File: config.mk
export PLATFORM = ihp-sg13g2
export DESIGN_NAME = mux_scan_ctrl_flat
export DESIGN_NICKNAME = d
export VERILOG_FILES = /design/src/rtl/mux_scan_ctrl_if.sv /design/src/rtl/mux_scan_ctrl.sv /design/src/flat_wrapper.sv
export SDC_FILE = /design/constraint.sdc
export NUM_CORES = 1
export LEC_CHECK = 0
export BUFFER_PORTS_ARGS = -buffer_cell sg13g2_buf_2
export CAP_MARGIN = 30
export CORE_AREA = 20 20 106 109
export DETAILED_ROUTE_END_ITERATION = 8
export DIE_AREA = 0 0 126 129
export GPL_ROUTABILITY_DRIVEN = 0
export PLACE_DENSITY = 0.67
export SLEW_MARGIN = 10
export SYNTH_ARGS = -nofsm -noshare
export SYNTH_HDL_FRONTEND = slang
export SYNTH_SLANG_ARGS = --single-unit
File: constraint.sdc
create_clock -name clock -period 1.1 [get_ports clock]
set_input_delay 0.11 -clock clock [delete_from_list [all_inputs] [get_ports clock]]
set_output_delay 0.11 -clock clock [all_outputs]
set_load 0.03 [all_outputs]
File: src/rtl/mux_scan_ctrl_if.sv
// Scan-controller bus: select/handshake/capture signals between the scanner and the 16-to-1 mux.
// Latency: none (wires only).
// Backpressure: none; start is a level request sampled only when the scanner is idle.
// Optional parity output exists only when MUX_SCAN_PARITY_EN is defined.
interface mux_scan_ctrl_if;
   logic        start;
   logic        abort;
   logic        f;
   logic [3:0]  S16;
   logic        busy;
   logic        done;
   logic [0:15] result;
`ifdef MUX_SCAN_PARITY_EN
   logic        parity;

   modport master (input start, abort, f, output S16, busy, done, result, parity);
   modport slave  (output start, abort, f, input S16, busy, done, result, parity);
`else
   modport master (input start, abort, f, output S16, busy, done, result);
   modport slave  (output start, abort, f, input S16, busy, done, result);
`endif
endinterface

File: src/rtl/mux_scan_ctrl.sv
// Steps the mux select through channels 0..15, holds each SETTLE_CYCLES clocks, captures f into result[S16].
// Latency: a full scan takes 16*SETTLE_CYCLES edges after the start edge, then done pulses for one cycle.
// Backpressure: start is ignored while busy or in DONE (no queuing); abort returns to IDLE on the next edge.
// Optional MUX_SCAN_PARITY_EN adds a registered XOR of result, updated together with done.
module mux_scan_ctrl #(
   parameter int SETTLE_CYCLES = 2,
   parameter int CNT_W         = 4
) (
   input  logic            clock,
   input  logic            reset_n,
   mux_scan_ctrl_if.master bus
);

   localparam logic [1:0] ST_IDLE   = 2'd0;
   localparam logic [1:0] ST_SETTLE = 2'd1;
   localparam logic [1:0] ST_DONE   = 2'd2;

   localparam logic [CNT_W-1:0] CNT_LAST = CNT_W'(SETTLE_CYCLES - 1);
   localparam logic [CNT_W-1:0] CNT_ONE  = CNT_W'(1);

   logic [1:0]       state_q,  state_d;
   logic [3:0]       sel_q,    sel_d;
   logic [CNT_W-1:0] cnt_q,    cnt_d;
   logic             busy_q,   busy_d;
   logic             done_q,   done_d;
   logic [0:15]      result_q, result_d;

   // Next-state logic: idle/settle/done sequencing, per-channel capture and abort handling
   always_comb begin
      state_d  = state_q;
      sel_d    = sel_q;
      cnt_d    = cnt_q;
      busy_d   = busy_q;
      done_d   = 1'b0;
      result_d = result_q;
      case (state_q)
         ST_IDLE: begin
            // abort wins over a simultaneous start
            if (bus.start && !bus.abort) begin
               state_d = ST_SETTLE;
               sel_d   = 4'd0;
               cnt_d   = '0;
               busy_d  = 1'b1;
            end
         end
         ST_SETTLE: begin
            if (bus.abort) begin
               // captured bits are kept, remaining bits untouched
               state_d = ST_IDLE;
               sel_d   = 4'd0;
               cnt_d   = '0;
               busy_d  = 1'b0;
            end else if (cnt_q == CNT_LAST) begin
               result_d[sel_q] = bus.f;
               cnt_d           = '0;
               if (sel_q == 4'd15) begin
                  // select stays on 15 through the DONE cycle
                  state_d = ST_DONE;
                  done_d  = 1'b1;
               end else begin
                  sel_d = sel_q + 4'd1;
               end
            end else begin
               cnt_d = cnt_q + CNT_ONE;
            end
         end
         ST_DONE: begin
            state_d = ST_IDLE;
            sel_d   = 4'd0;
            cnt_d   = '0;
            busy_d  = 1'b0;
         end
         default: begin
            state_d = ST_IDLE;
            sel_d   = 4'd0;
            cnt_d   = '0;
            busy_d  = 1'b0;
         end
      endcase
   end

   // State and output registers
   always_ff @(posedge clock or negedge reset_n) begin
      if (!reset_n) begin
         state_q  <= ST_IDLE;
         sel_q    <= 4'd0;
         cnt_q    <= '0;
         busy_q   <= 1'b0;
         done_q   <= 1'b0;
         result_q <= '0;
      end else begin
         state_q  <= state_d;
         sel_q    <= sel_d;
         cnt_q    <= cnt_d;
         busy_q   <= busy_d;
         done_q   <= done_d;
         result_q <= result_d;
      end
   end

`ifdef MUX_SCAN_PARITY_EN
   logic parity_q, parity_d;

   // Parity refreshes only on the edge that enters DONE, so aborts leave it alone
   always_comb begin
      parity_d = parity_q;
      if (state_q == ST_SETTLE && state_d == ST_DONE) begin
         parity_d = ^result_d;
      end
   end

   // Parity register
   always_ff @(posedge clock or negedge reset_n) begin
      if (!reset_n) begin
         parity_q <= 1'b0;
      end else begin
         parity_q <= parity_d;
      end
   end

   assign bus.parity = parity_q;
`endif

   assign bus.S16    = sel_q;
   assign bus.busy   = busy_q;
   assign bus.done   = done_q;
   assign bus.result = result_q;

endmodule
File: src/flat_wrapper.sv
// flat-port wrapper written by rule: the top's interface ports become plain ports
module mux_scan_ctrl_flat 
#(
   parameter int SETTLE_CYCLES = 2,
   parameter int CNT_W         = 4
)
  (clock, reset_n, bus_start, bus_abort, bus_f, bus_S16, bus_busy, bus_done, bus_result);
  mux_scan_ctrl_if bus_i ();
  input  logic clock;
  input  logic reset_n;
  input wire logic [$bits(bus_i.start)-1:0] bus_start;
  input wire logic [$bits(bus_i.abort)-1:0] bus_abort;
  input wire logic [$bits(bus_i.f)-1:0] bus_f;
  output wire logic [$bits(bus_i.S16)-1:0] bus_S16;
  output wire logic [$bits(bus_i.busy)-1:0] bus_busy;
  output wire logic [$bits(bus_i.done)-1:0] bus_done;
  output wire logic [$bits(bus_i.result)-1:0] bus_result;
  assign bus_i.start = bus_start;
  assign bus_i.abort = bus_abort;
  assign bus_i.f = bus_f;
  assign bus_S16 = bus_i.S16;
  assign bus_busy = bus_i.busy;
  assign bus_done = bus_i.done;
  assign bus_result = bus_i.result;
  mux_scan_ctrl #(.SETTLE_CYCLES(SETTLE_CYCLES), .CNT_W(CNT_W)) u_core (.clock(clock), .reset_n(reset_n), .bus(bus_i));
endmodule
==> impl_metrics.ini, run 1 <==
[worst_setup_path]
path_max_fanout = 5
path_class = flip-flop to flip-flop
arrival_ns = 1.17
required_ns = 1.18
rrSetupSlack_ns = 0.01
slowest_stage = dfrbpq_1
path_delay_family = simple AND/OR/NAND/NOR gates
max_stage_delay_ns = 0.21
cp-end-kind = flip-flop
crit_path_start_kind = flip-flop
cp_num_buf_inv = 1
cp_cell_sequence = nor2b_2 > nand3_1 > buf_4 > nor3_1 > mux2_1

[sta]
fin_crit_sh = 0.991
drv_fanout = 0
hold_viol_final = 0
setup_viol = 0
rsz0062_at_grt = yes
finalMaxSlewViolations = 0
fmax_mhz = 917
hold-worst-slack_ns = 0.0992
layout_min_cycle_time_ns = 1.09
tightest_slew_ns = 0.278
setup_ws_ns = 0.00981
slew_headroom = 0.889
finClkSkew_ns = 0.00542

[cells_and_area]
num_antenna_cells = 0
num-nets-final = 193
final_cell_mix = buf_1 (28), dfrbpq_1 (28), buf_2 (27), mux2_1 (16), nand3_1 (10)
syn_to_final_growth_pct = 20.8
drive_gt1_frac = 0.231
postLayoutCoreUtil = 0.423
fin_area_sq_um = 3010

[clock_network]
clock_path_buffers = 2
cts_tree = built
cts_buffers = 5
cts_root_buffer = buf_4
clk_pin_slew_worst_paths_ns = 0.05
h-tree-depth = 2
clk_latency_ns = 0.20
clock_sinks = 28

[synth]
synth_nets = 135
netlist_area_sq_um = 2490
synth_top_area_frac = 0.551
synth_area_leaders = dfrbpq_1 (55%), mux2_1 (12%), nand3_1 (3.6%)
netlist_instances = 130
synth_largest_area_cell = dfrbpq_1
syn_avg_cell_area_sq_um = 19.1
synth_cell_types = 26
ys_seq_area_frac = 0.551
synth_warnings = 1
ys_ff_latch = 28

[route]
wl_metal3_microns = 1890
detail-route-antenna-nets = 0
via_per_inst = 6.12
top_layer = Metal4
drc = 0
vias = 1139
wl_metal2_microns = 2650
wl_microns = 4680
first_pass_iters = 4
avgRoutedWirePerCell_microns = 25.1
wl_metal4_microns = 142
drt_iter0_markers = 41

[job]
drv.max_cap_violation_count = 0

[die]
pin_count = 27
well_tap_count = 0
fp.dieW_microns = 126
initial_core_util = 0.350
die_area_sq_um = 16300
die_h_microns = 129
num_rows = 22
core_area_sq_um = 7110

[power_and_ir_drop]
ir_drop_mv = 3.39
p_leak_nw = 268
p_per_area_nw_per_um2 = 661
power.total_mw = 1.99

[global_routing]
grt_remaining_overflow = 0
grt_pass1_vias = 1113
grt_max_degree = 9
grt_pass1_wl_microns = 7050
antenna_found_initial = 0
grt_usage = 0.0394

[placement]
port_buffers = 26
place_hpwl_microns = 3620
placed_area_sq_um = 2850
post-place-ws_ns = 0.0355

[outcome]
outcome = finished clean

[hold_path]
min_path_type = input port to flip-flop
## synth_stat cells
cell      instances
nor3_2            2
nor2b_1           2
nor3_1            9
nor2b_2           1
nand2_1           6
a22oi_1           3
o21ai_1           6
a21oi_1           4
nor4_1            3
dfrbpq_1         28
a21o_1            2
or2_1             3
or3_1             1
inv_1             5
nand4_1           8
buf_1             3
nand3_1          10
buf_8             1
nor4_2            1
nor2_2            2
buf_2             1
and4_1            1
mux2_1           16
nor2_1            5
nand2b_1          5
and2_1            2
## stage by stage
| stage | std cells | setup TNS, ns |
|---|---|---|
| CTS | 183 | 0 |
| global placement | 176 | 0 |
| detailed placement | 176 | 0 |
| global route | 186 | -0.0507 |
| floorplan | 130 | 0 |
| finish | 186 | 0 |
## path summary, 6_finish.rpt
kind / end / depth (start not counted) / startpoint
max: u_core.bus.result[14] / 5 / u_core.cnt_q[0]
min: u_core.state_q[0] / 3 / bus_start
max reg2reg: u_core.bus.result[14] / 5 / u_core.cnt_q[0]
min reg2reg: u_core.bus.busy / 1 / u_core.state_q[1]
max in group asynchronous: u_core.bus.result[15] / 2 / reset_n
min in group asynchronous: u_core.bus.result[12] / 1 / reset_n
## registers in the layout (all words and copies together), names as in the netlist
register,flops
u_core.bus.result,16
u_core.bus.S16,4
u_core.cnt_q,4
u_core.state_q,2
u_core.bus.busy,1
u_core.bus.done,1
## layout make-up
type	instances	area (sq um)
Fill cell	441	4100
Clock buffer	5	72.6
Timing Repair Buffer	56	463
Multi-Input combinational cell	92	1070
Inverter	5	27.2
Sequential cell	28	1370
## metal layers
| layer | GRT usage | vias to the layer above |
|---|---|---|
| Metal1 | - | 607 |
| Metal2 | 0.107 | 510 |
| Metal3 | 0.0569 | 22 |
| Metal4 | 0.00150 | 0 |
| Metal5 | 0 | - |
## cells by family (layout without fill, tap and decap cells)
family / count (synthesis) / after routing / share of synthesized area
AND/OR/NAND/NOR: 61 / 61 / 0.240
buffers and inverters: 10 / 66 / 0.0328
flip-flops: 28 / 28 / 0.551
multiplexers: 16 / 16 / 0.117
AO/OA/AOI/OAI: 15 / 15 / 0.0597
## tightest hold or removal path, cell delays in order
cell and delay, ns:
buf_2 0.06, nor2_1 0.05, nor3_1 0.04
## where the power goes
group / total [mW] / switching [mW] / internal [mW]
combinational: 0.182 / 0.114 / 0.0681
clock: 0.371 / 0.202 / 0.168
sequential: 1.43 / 0.0152 / 1.42
total: 1.99 / 0.331 / 1.66
## timing repair
action | CTS | global route
pin swaps | 1 | 3
endpoints found under the setup margin | 1 | 10
gates resized for setup | 0 | 4
hold buffers | 0 | 0
hold endpoints to repair | 0 | 0
setup buffers | 2 | 3
Power figures use the tool's default switching activity.
==> run 2, diff against run 1 <==
Settings changed: PLACE_DENSITY 0.67 to default.
==> run 2 against run 1 <==
Net effect: core utilization decreased by 1.1 points; non-clock buffer count decreased by 9; global-route usage increased by 0.064 points; cell count decreased by 4.8%; combinational power decreased by 4%; wire length decreased by 3.8%; die area unchanged; clock power decreased by 2%; clock skew decreased by 0.0022 ns; highest routed layer unchanged; count of clock-buffer cells in the layout unchanged.
==> impl_metrics.ini, run 2 (synthesis gave the netlist of run 1 again) <==
[sta]
finalMaxSlewViolations = 0
finClkSkew_ns = 0.00325
fin_crit_sh = 0.945
setup_ws_ns = 0.0600
hold-worst-slack_ns = 0.110
setup_tns_ns = 0
layout_min_cycle_time_ns = 1.04
fmax_mhz = 962
drv_fanout = 0
hold_viol_final = 0
setup_viol = 0
tightest_slew_ns = 0.299
slew_headroom = 0.881
rsz0062_at_grt = yes

[die]
die_h_microns = 129
fp.dieW_microns = 126
die_area_sq_um = 16300
well_tap_count = 0
pin_count = 27
initial_core_util = 0.350
num_rows = 22
core_area_sq_um = 7110

[global_routing]
antenna_found_initial = 0
grt_pass1_wl_microns = 7030
grt_usage = 0.0401
grt_remaining_overflow = 0
grt_max_degree = 9
grt_pass1_vias = 1106

[route]
detail-route-antenna-nets = 0
avgRoutedWirePerCell_microns = 25.4
drt_iter0_markers = 60
vias = 1084
wl_microns = 4500
first_pass_iters = 4
via_per_inst = 6.12
drc = 0

[hold_path]
whs_path_depth = 3
min_path_type = input port to flip-flop
min_from = bus_start

[worst_setup_path]
critPathLaunch = u_core.state_q[0]
arrival_ns = 1.12
required_ns = 1.18
r2r_end = u_core.bus.result[11]
slowest_stage = dfrbpq_1
cp_cell_sequence = inv_1 > nor3_2 > and4_1 > mux2_1
worstSetupEndpoint = u_core.bus.result[11]
cp-end-kind = flip-flop
rrSetupSlack_ns = 0.06
ff2ff_path_depth = 4
path_max_fanout = 5
crit_path_start_kind = flip-flop
path_class = flip-flop to flip-flop
timing.rr.start = u_core.state_q[0]
max_stage_delay_ns = 0.23

[cells_and_area]
syn_to_final_growth_pct = 17.7
num-nets-final = 184
drive_gt1_frac = 0.249
nFillCells = 443
postLayoutCoreUtil = 0.412
fin_area_sq_um = 2930
final_common_cell = buf_2
largest_register_ffs = 16
num_antenna_cells = 0
layoutNonFillerInstCount = 177
final_cell_mix = buf_2 (28), dfrbpq_1 (27), buf_1 (18), mux2_1 (16), nand3_1 (10)

[placement]
place_hpwl_microns = 3600
post-place-ws_ns = -0.00757
placedCellCount = 168
placed_area_sq_um = 2800
port_buffers = 26

[clock_network]
clock_sinks = 28
clk_latency_ns = 0.19
cts_hold_buf = 0
cts_root_buffer = buf_4
cts_tree = built
clock_path_buffers = 2
h-tree-depth = 2
cts_buffers = 5
clk_pin_slew_worst_paths_ns = 0.05

[outcome]
outcome = finished clean

[power_and_ir_drop]
power.total_mw = 1.98
ir_drop_mv = 5.34
p_leak_nw = 271
p_per_area_nw_per_um2 = 675

[job]
drv.max_cap_violation_count = 0
-- run 2: cell types whose count changed in the layout (fill, tap and decap cells not counted) --
cell      change
buf_1        -10
buf_2         +1
dfrbpq_1      -1
dfrbpq_2      +1
nand2_1       -1
nand2_2       +1
nor2_1        +1
nor2_2        -1
nor3_1        -1
nor3_2        +1
nor4_1        +2
nor4_2        -2
-- run 2: power breakdown --
part,internal [mW],total [mW],switching [mW]
logic,0.0639,0.174,0.110
clock network,0.168,0.364,0.196
registers,1.42,1.44,0.0178
total,1.65,1.98,0.324
-- run 2: timing repair --
action                                  CTS  global route
resized for setup                         0             4
endpoints found under the hold margin     0             0
setup buffers                             1             3
pin swaps                                 1             1
endpoints found under the setup margin    3            13
-- run 2: area by class of cell --
type / count / area, sq um / share of cell area
sequential: 28 / 1370 / 0.469
clock buffer: 5 / 72.6 / 0.0248
timing repair buffer: 47 / 399 / 0.136
multi-input combinational: 92 / 1060 / 0.361
inverter: 5 / 27.2 / 0.00929
-- run 2: worst min path at each step --
stage	endpoint	slack, ns
floorplan	u_core.bus.S16[0]	0.21
global placement	u_core.bus.busy	0.27
detailed placement	u_core.bus.busy	0.30
CTS	u_core.state_q[0]	0.10
global route	u_core.bus.result[4]	0.13
finish	u_core.state_q[0]	0.11
-- run 2: worst max-delay path, delay by kind of cell (launching register included) --
family	cells	cell delay, ns
buffers and inverters	1	0.11
muxes	1	0.16
and+or+nand+nor	2	0.42
DFF	1	0.23
-- run 2: layer usage --
layer,wire length (microns),track usage
Metal2,2390,0.0991
Metal3,2040,0.0657
Metal4,73,0
Metal5,0,0
==> run 3, diff against run 2 <==
Clock period 1.1 ns to 1.07 ns, I/O delays scaled along.
==> run 3 against run 2 <==
Net effect: global-route usage rose by 0.051 points; die area did not move; hold slack improved by 0.0046 ns; wire length rose by 6.7%; largest cell class unchanged; highest routed layer unchanged.
==> impl_metrics.ini, run 3 (synthesis gave the netlist of run 1 again) <==
[clock_network]
clk_latency_ns = 0.19
h-tree-depth = 2
cts_hold_buf = 0
cts_tree = built
cts_buffers = 5
clock_sinks = 28
cts_root_buffer = buf_4
clk_pin_slew_worst_paths_ns = 0.05
clock_path_buffers = 2

[die]
fp.dieW_microns = 126
initial_core_util = 0.350
core_area_sq_um = 7110
num_rows = 22
die_h_microns = 129
die_area_sq_um = 16300
pin_count = 27
well_tap_count = 0

[global_routing]
grt_max_degree = 9
grt_pass1_wl_microns = 7350
grt_usage = 0.0406
grt_pass1_vias = 1188
grt_remaining_overflow = 0
antenna_found_initial = 0

[route]
wl_metal2_microns = 2750
vias = 1163
wl_metal3_microns = 2010
drc = 0
detail-route-antenna-nets = 0
via_per_inst = 5.99
wl_metal4_microns = 42
first_pass_iters = 4
avgRoutedWirePerCell_microns = 24.8
wl_microns = 4800
drt_iter0_markers = 77

[sta]
setup_tns_ns = 0
finalMaxSlewViolations = 0
drv_fanout = 0
setup_viol = 0
layout_min_cycle_time_ns = 1.03
tightest_slew_ns = 0.276
fin_crit_sh = 0.966
finClkSkew_ns = 0.00432
fmax_mhz = 967
hold_viol_final = 0
slew_headroom = 0.890
rsz0062_at_grt = yes

[cells_and_area]
postLayoutCoreUtil = 0.433
final_common_cell = buf_2
largest_register_ffs = 16
nFillCells = 442
final_cell_mix = buf_2 (33), buf_1 (31), dfrbpq_1 (24), mux2_1 (16), nand3_1 (10)
syn_to_final_growth_pct = 23.5
num_antenna_cells = 0
drive_gt1_frac = 0.273
num-nets-final = 198

[placement]
place_hpwl_microns = 3790
port_buffers = 26

[worst_setup_path]
required_ns = 1.15
crit_path_start_kind = flip-flop
path_max_fanout = 3
cp-end-kind = flip-flop
path_class = flip-flop to flip-flop
arrival_ns = 1.11

[power_and_ir_drop]
power.total_mw = 2.10
p_per_area_nw_per_um2 = 682
ir_drop_mv = 10.2
p_leak_nw = 264

[hold_path]
min_path_type = input port to flip-flop

[job]
drv.max_cap_violation_count = 0

[outcome]
outcome = finished clean
[run 3: critical path, cell delays in order (launching register included)]
cell and delay (ns):
dfrbpq_2 0.20, nor2_2 0.06, buf_2 0.08, nand3_1 0.16, buf_2 0.13, nor3_2 0.10
mux2_1 0.18
[run 3: final timing paths]
path                                        from               endpoint  slack, ns  cells past startpoint
max                            u_core.state_q[1]  u_core.bus.result[13]       0.04                      6
min                                    bus_start      u_core.state_q[0]       0.12                      3
max reg2reg                    u_core.state_q[1]  u_core.bus.result[13]       0.04                      6
min reg2reg                u_core.bus.result[11]  u_core.bus.result[11]       0.32                      1
max in group asynchronous                reset_n  u_core.bus.result[12]       0.61                      2
min in group asynchronous                reset_n        u_core.cnt_q[1]       0.15                      1
[run 3: what timing repair did]
| item | CTS | global route |
|---|---|---|
| pin swaps | 2 | 7 |
| gates resized for setup | 0 | 13 |
| setup endpoints to repair | 5 | 14 |
| setup buffers | 2 | 5 |
[run 3: power breakdown]
part / internal (mW) / switching, mW
Clock: 0.205 / 0.223
Sequential: 1.46 / 0.0185
Combinational: 0.0736 / 0.116
[run 3: through the flow]
stage	setup slack, ns	hold slack (ns)	std cells	area, sq um
floorplan	0.0215	0.204	130	2490
global placement	0.0646	0.300	179	2880
detailed placement	0.00945	0.308	179	2880
CTS	0.00159	0.114	189	2990
global route	-0.0340	0.112	194	3070
finish	0.0360	0.115	194	3070
[run 3: layout make-up]
| type | instances | area [sq um] | share of cell area |
|---|---|---|---|
| sequential | 28 | 1380 | 0.449 |
| multi-input combinational | 92 | 1070 | 0.348 |
| timing repair buffer | 61 | 503 | 0.164 |
| clock buffer | 8 | 94.3 | 0.0307 |
| inverter | 5 | 27.2 | 0.00885 |
[run 3: routing by layer]
metal,GRT usage,share of wire,up-vias
Metal1,-,-,621
Metal2,0.106,0.57,530
Metal3,0.0622,0.42,12
Metal4,0,0.0087,0
Metal5,0,0,-
